## config.mk

```make
export PLATFORM = asap7
export DESIGN_NAME = shift_sequencer
export DESIGN_NICKNAME = d
export VERILOG_FILES = /design/src/rtl/shift_sequencer_pkg.sv /design/src/rtl/shift_sequencer_shifter.sv /design/src/rtl/shift_sequencer.sv
export SDC_FILE = /design/constraint.sdc
export NUM_CORES = 1
export LEC_CHECK = 0
export ABC_AREA = 0
export BUFFER_PORTS_ARGS = -buffer_cell BUFx2_ASAP7_75t_R
export CAP_MARGIN = 20
export CORE_UTILIZATION = 55
export CORNER = TC
export DETAILED_ROUTE_END_ITERATION = 10
export GPL_TIMING_DRIVEN = 0
export PLACE_DENSITY = 0.82
export RECOVER_POWER = 50
export SLEW_MARGIN = 10
export SYNTH_ARGS = -nofsm -noshare
export SYNTH_HDL_FRONTEND = slang
export SYNTH_SLANG_ARGS = --single-unit
```

## constraint.sdc

```tcl
# times in ps, capacitances in fF
create_clock -name clk -period 355 [get_ports clk]
set_clock_uncertainty 15 [all_clocks]
set_input_delay 35.5 -clock clk [delete_from_list [all_inputs] [get_ports clk]]
set_output_delay 35.5 -clock clk [all_outputs]
set_load 0.5 [all_outputs]
```

## src/rtl/shift_sequencer_pkg.sv

```systemverilog
// Shared definitions for the multi-step shift controller: operand sizing, shifter codes
// and controller state encodings (also used by the shifter and the CPU control FSM).
package shift_sequencer_pkg;

    localparam int REG_SIZE = 16;
    localparam int AMT_W    = 4;

    typedef enum logic [1:0] {
        SHIFT_NO         = 2'b00,
        SHIFT_LEFT_ZERO  = 2'b01,
        SHIFT_RIGHT_ZERO = 2'b10,
        SHIFT_RIGHT_COPY = 2'b11
    } shift_code_t;

    typedef enum logic [1:0] {
        ST_IDLE  = 2'b00,
        ST_SHIFT = 2'b01,
        ST_DONE  = 2'b10
    } state_t;

endpackage

```

## src/rtl/shift_sequencer_shifter.sv

```systemverilog
// Combinational 1-bit shifter datapath; one position per evaluation according to the shift code.
module shift_sequencer_shifter #(
    parameter int W = shift_sequencer_pkg::REG_SIZE
) (
    input  logic [W-1:0]                    in,
    input  shift_sequencer_pkg::shift_code_t shift,
    output logic [W-1:0]                    out
);
    import shift_sequencer_pkg::*;

    // Right sign-copy keeps the MSB in place so repeated steps smear the sign bit downward.
    always_comb begin
        out = in;
        case (shift)
            SHIFT_NO:         out = in;
            SHIFT_LEFT_ZERO:  out = {in[W-2:0], 1'b0};
            SHIFT_RIGHT_ZERO: out = {1'b0, in[W-1:1]};
            SHIFT_RIGHT_COPY: out = {in[W-1], in[W-1:1]};
            default:          out = in;
        endcase
    end

endmodule

```

## src/rtl/shift_sequencer.sv

```systemverilog
// Multi-cycle shift controller: latches a job on start, applies one 1-bit shift per clock
// through the shared shifter, then pulses done for one cycle and holds the result.
module shift_sequencer #(
    parameter int REG_SIZE = shift_sequencer_pkg::REG_SIZE,
    parameter int AMT_W    = shift_sequencer_pkg::AMT_W
) (
    input  logic                clk,
    input  logic                reset,
    input  logic                start,
    input  logic [REG_SIZE-1:0] in,
    input  logic [1:0]          shift,
    input  logic [AMT_W-1:0]    amount,
    input  logic                abort,
    output logic                ready,
    output logic                busy,
    output logic                done,
    output logic [REG_SIZE-1:0] out
);
    import shift_sequencer_pkg::*;

    state_t              state;
    logic [AMT_W-1:0]    count;
    shift_code_t         code;
    logic [REG_SIZE-1:0] shifted;

    shift_sequencer_shifter #(
        .W(REG_SIZE)
    ) u_shifter (
        .in   (out),
        .shift(code),
        .out  (shifted)
    );

    // IDLE and DONE share acceptance logic so a start in the DONE cycle chains jobs back to back;
    // abort always beats start. A zero amount or no-shift code goes straight to DONE.
    always_ff @(posedge clk or posedge reset) begin
        if (reset) begin
            state <= ST_IDLE;
            out   <= '0;
            count <= '0;
            code  <= SHIFT_NO;
            ready <= 1'b1;
            busy  <= 1'b0;
            done  <= 1'b0;
        end else begin
            case (state)
                ST_IDLE, ST_DONE: begin
                    if (abort || !start) begin
                        state <= ST_IDLE;
                        ready <= 1'b1;
                        busy  <= 1'b0;
                        done  <= 1'b0;
                    end else begin
                        out   <= in;
                        count <= amount;
                        code  <= shift_code_t'(shift);
                        if (amount == '0 || shift_code_t'(shift) == SHIFT_NO) begin
                            state <= ST_DONE;
                            ready <= 1'b1;
                            busy  <= 1'b0;
                            done  <= 1'b1;
                        end else begin
                            state <= ST_SHIFT;
                            ready <= 1'b0;
                            busy  <= 1'b1;
                            done  <= 1'b0;
                        end
                    end
                end
                ST_SHIFT: begin
                    if (abort) begin
                        state <= ST_IDLE;
                        ready <= 1'b1;
                        busy  <= 1'b0;
                        done  <= 1'b0;
                    end else begin
                        out   <= shifted;
                        count <= count - AMT_W'(1);
                        if (count == AMT_W'(1)) begin
                            state <= ST_DONE;
                            ready <= 1'b1;
                            busy  <= 1'b0;
                            done  <= 1'b1;
                        end
                    end
                end
                default: begin
                    state <= ST_IDLE;
                    ready <= 1'b1;
                    busy  <= 1'b0;
                    done  <= 1'b0;
                end
            endcase
        end
    end

endmodule

```

# Word-level counts from Yosys, hierarchy flattened
# Index checks and enable logic that the tools add are counted.
# totals
elab_cells	59
in_bits	26
regBits	27
out_inout_bits	19
# classes
n_addsub	1
n_bitwise	1
reduce_logical	13
mux	25
n_eq_ne	11
# op_table
operator	n
$pmux 16 s3	1
$mux 16	2
$pmux 16 s2	1
$mux 1	10
$mux 2	4
$mux 4	2
$ne 2x2->1 const B	4
$pmux 4 s2	1
$eq 2x2->1 const B	3
$logic_not 2->1	3
$pmux 1 s2	3
$reduce_and 5->1	1
$eq 2x1->1 const B	2
$eq 4x1->1 const B	1
$logic_not 4->1	1
$pmux 2 s2	1
$reduce_and 4->1	1
$sub 4x1->4 const B	1
$ne 3x3->1 const B	1
$reduce_and 3->1	1
$logic_or 1x1->1	2
$reduce_and 2->1	1
$reduce_bool 2->1	1
$reduce_or 2->1	1
other kinds (2)	2

# Logic depth before layout (Yosys ltp)
# logic_depth
ltp_word	5
depth_mapped	7
ltp_nobuf	4

# Cells and area by module
# Synthesis repeated with hierarchy kept, for this count alone.
# unflattened
cells_unflattened	233
hier_area_um2	28.285
# by_module_without_submodules
module	area_each_um2	n_inst	cells_each	seq_area_each_um2
shift_sequencer	22.468	1	167	9.477
shift_sequencer_shifter	5.817	1	66	0.000

# Worst setup path after synthesis
# No wires, ideal clock.
# synth_path
kind	reg-to-reg
startpoint	register code[1]
endpoint	register out[1]
path_slack_ps	87.4
setup_time_ps	28.2
n_path_buf	2
path_stages_with_launch	7
synth_period_minus_slack_ps	267.6
required_time_ps	311.8
arrival_time_ps	224.5
path_cell_list	DFFASRHQNx1 AND2x4 OA31x2 OR2x2 BUFx6f BUFx12f AOI22x1
# synth_via
elab_chain_len	4
word_cells_on_any_way	9
cone_classes	eq/ne (4); mux (3); reduce/logical (2)
# synth_lines
element	line_no	rtl
start, declared	shift_sequencer.sv:23	shift_code_t code;
start signal, assigned	shift_sequencer.sv:56	code <= shift_code_t'(shift);
$eq 2x1->1 / $eq 2x2->1 (equally long branches)	shift_sequencer_shifter.sv:14	case (shift)
$pmux 16 s3	shift_sequencer_shifter.sv:14	
$mux 16	shift_sequencer.sv:71	if (abort) begin
$pmux 16 s2	shift_sequencer.sv:46	case (state)
end signal, assigned	shift_sequencer.sv:54	out <= in;
end signal, assigned	shift_sequencer.sv:77	out <= shifted;
end, declared	shift_sequencer.sv:17	output logic [REG_SIZE-1:0] out
# Several ways; a longest one is shown, not always the timed one. The select of a mux whose other input is x is not followed.
# A chain may end at the register's enable or synchronous reset.

==> reports/qor.yml <==
outcome: "completed"
drcViolationCount: 0
port_buffers: 44
timing.critical_path.cells: "NAND2x1 -> OA31x2 -> BUFx3 -> AOI211x1 -> AOI22x1"
vias: 2161
finalCritPeriodShare_pct: 82.92
syn_inst: 189
worst_path_largest_cell_delay_ps: 84
first_iter_violations: 75
slew_headroom_pct: 31.25
syn_area_per_cell_um2: 0.1359
grt_pass1_wl_um: 913
wl_m3_um: 278
path_class: "reg2reg"
crit_fanout: 10
nets: 305
power_density_mw_per_mm2: 10980
drtAntennaViolNets: 0
final_cell_area_um2: 32.99
cts-root-buf: "BUFx2"
post_cts_resized: 0
final_cell_mix: "BUFx2 (75), AO21x1 (31), INVx1 (27), DFFASRHQNx1 (25), TIEHIx1 (25)"
drtPass1Iterations: 2
synth_seq_cells: 25
cts-htree-levels: 1
m2Wirelength_um: 201
rsz0062_at_grt: "false"
placed_cells: 307
hold_viol_final: 0
clk_latency_ps: 51
crit_arrival_ps: 311
grt_pass1_vias: 2030
cts-buffers-inserted: 3
dpl.hpwl_um: 414.3
critPathCaptureType: "register"
drv_cap: 0
die_w_um: 8.834
synthDistinctLibCells: 28
die_h_um: 8.834
ys_seq_area_share_pct: 36.89
pin_count: 45
dp_slack_ps: 68.71
routedWlPerCell_um: 1.735
p_leak_nw: 21.54
vias_per_cell: 6.588
wl_m4_um: 65
hold_path_class: "in2reg"
hp-start: "amount[2]"
clk_path_buf_depth: 2
clkSlewWorstSetupHoldPaths_ps: 43
max-vdd-ir-drop_mv: 2.729
drive_gt1_share_pct: 33.81
clock-sinks: 25
max_freq_ghz: 3.397
grt_max_degree: 26
finalWirelength_um: 569
r2r-start: "busy"
finalNonFillerCells: 328
syn-cell-area_um2: 25.69
die_area_um2: 78.04
critPathSlowestCell: "DFFASRHQNx1"
hold_ws_ps: 4.106
setup_slack_ps: 60.63
area_growth_pct: 28.43
post-route-min-period_ps: 294.4
setup_viol: 0
layout_commonest_cell: "BUFx2"
num_antenna_cells: 0
start_util_pct: 55.94
routabilityCongestion: 0.5091
setup_tns_ps: 0
startpoint_type: "register"
grt.total_usage_pct: 9.144
cp.required_ps: 372
final-max-slew-violation-count: 0
critPathLaunch: "busy"
utilization_pct: 71.84
core_um2: 45.93
yosys_warnings: 1
total_power_mw: 0.3623
tritoncts: "done"
grt_overflow: 0
worstMarginPinSlew_ps: 220.0
post_dp_cell_area_um2: 31.41
cts_setup_buffers: 0
nFillCells: 253
rows: 25
worst max-delay path: cells and delay by family (launching register included):
kind                   cells  cell delay (ps)
buffers and inverters      1               38
flip-flops                 1               84
AO/OA/AOI/OAI              3               93
AND/OR/NAND/NOR            1               43
cell type report:
type | count | area, um^2 | share of cell area (%)
plain buffers | 16 | 1.502 | 4.551
inverters | 28 | 1.254 | 3.800
multi-input cells | 119 | 13.34 | 40.43
clock buffers | 4 | 0.4228 | 1.281
well taps | 50 | 1.458 | 4.419
flip-flops and latches | 25 | 9.477 | 28.72
repair buffers | 61 | 4.447 | 13.48
tie cells | 25 | 1.094 | 3.314
metal layers:
| layer | up-vias | part of all wire (%) | global-route usage, % |
|---|---|---|---|
| M7 | - | 0 | 0 |
| M6 | 0 | 0 | 0 |
| M5 | 0 | 4.2 | 3.069 |
| M4 | 29 | 11 | 2.609 |
| M3 | 162 | 49 | 18.31 |
| M2 | 1139 | 35 | 20.51 |
| M1 | 831 | - | - |
flip-flops by register name, summed over array words and instances (netlist names):
register / flops
out: 16
count: 4
code: 2
busy: 1
ready: 1
state: 1
path summary, 6_finish.rpt:
kind | endpoint | slack (ps) | cells after the start
max | out[9] | 61 | 5
max in group asynchronous | ready | 221 | 2
min | count[2] | 4 | 3
max reg2reg | out[9] | 61 | 5
min reg2reg | out[1] | 45 | 1
min in group asynchronous | out[2] | 20 | 2
power breakdown:
part	internal [mW]	switching, mW	total, mW
Sequential	0.114	0.0319	0.146
Combinational	0.0875	0.0826	0.170
Clock	0.0206	0.0256	0.0462
Total	0.222	0.140	0.362
cell families after synthesis:
| kind of cell | count (synthesis) | share of synthesized area (%) |
|---|---|---|
| AOI/OAI and AO/OA | 78 | 37.29 |
| buffers and inverters | 44 | 11.01 |
| and+or+nand+nor | 41 | 14.64 |
| DFF | 25 | 36.89 |
| other | 1 | 0.1703 |
cell usage after synthesis (all sizes together):
cell type  number  share of area (%)
AOI22          15                8.5
OA211           4                1.8
OR3            21                7.2
AO21           31                 11
OAI21           1               0.45
AOI211         14                9.5
AO221           1               0.57
NAND2           6                2.0
AND2            1               0.57
DFFASRHQN      25                 37
TIEHI           1               0.17
AND4            1               0.40
OA31            1               0.85
BUF            16                6.1
AO22            5                2.6
OR4             3                1.2
AND5            2               0.91
OR2             1               0.34
AND3            3                1.0
INV            28                4.9
AOI21           1               0.45
NOR2            3                1.0
OA21            5                2.0
timing repair:
| action | 4_1_cts | 5_1_grt |
|---|---|---|
| setup endpoints to repair | 0 | 0 |
| hold buffers | 16 | 1 |
| endpoints found under the hold margin | 15 | 1 |
(Power assumes the default switching activity.)
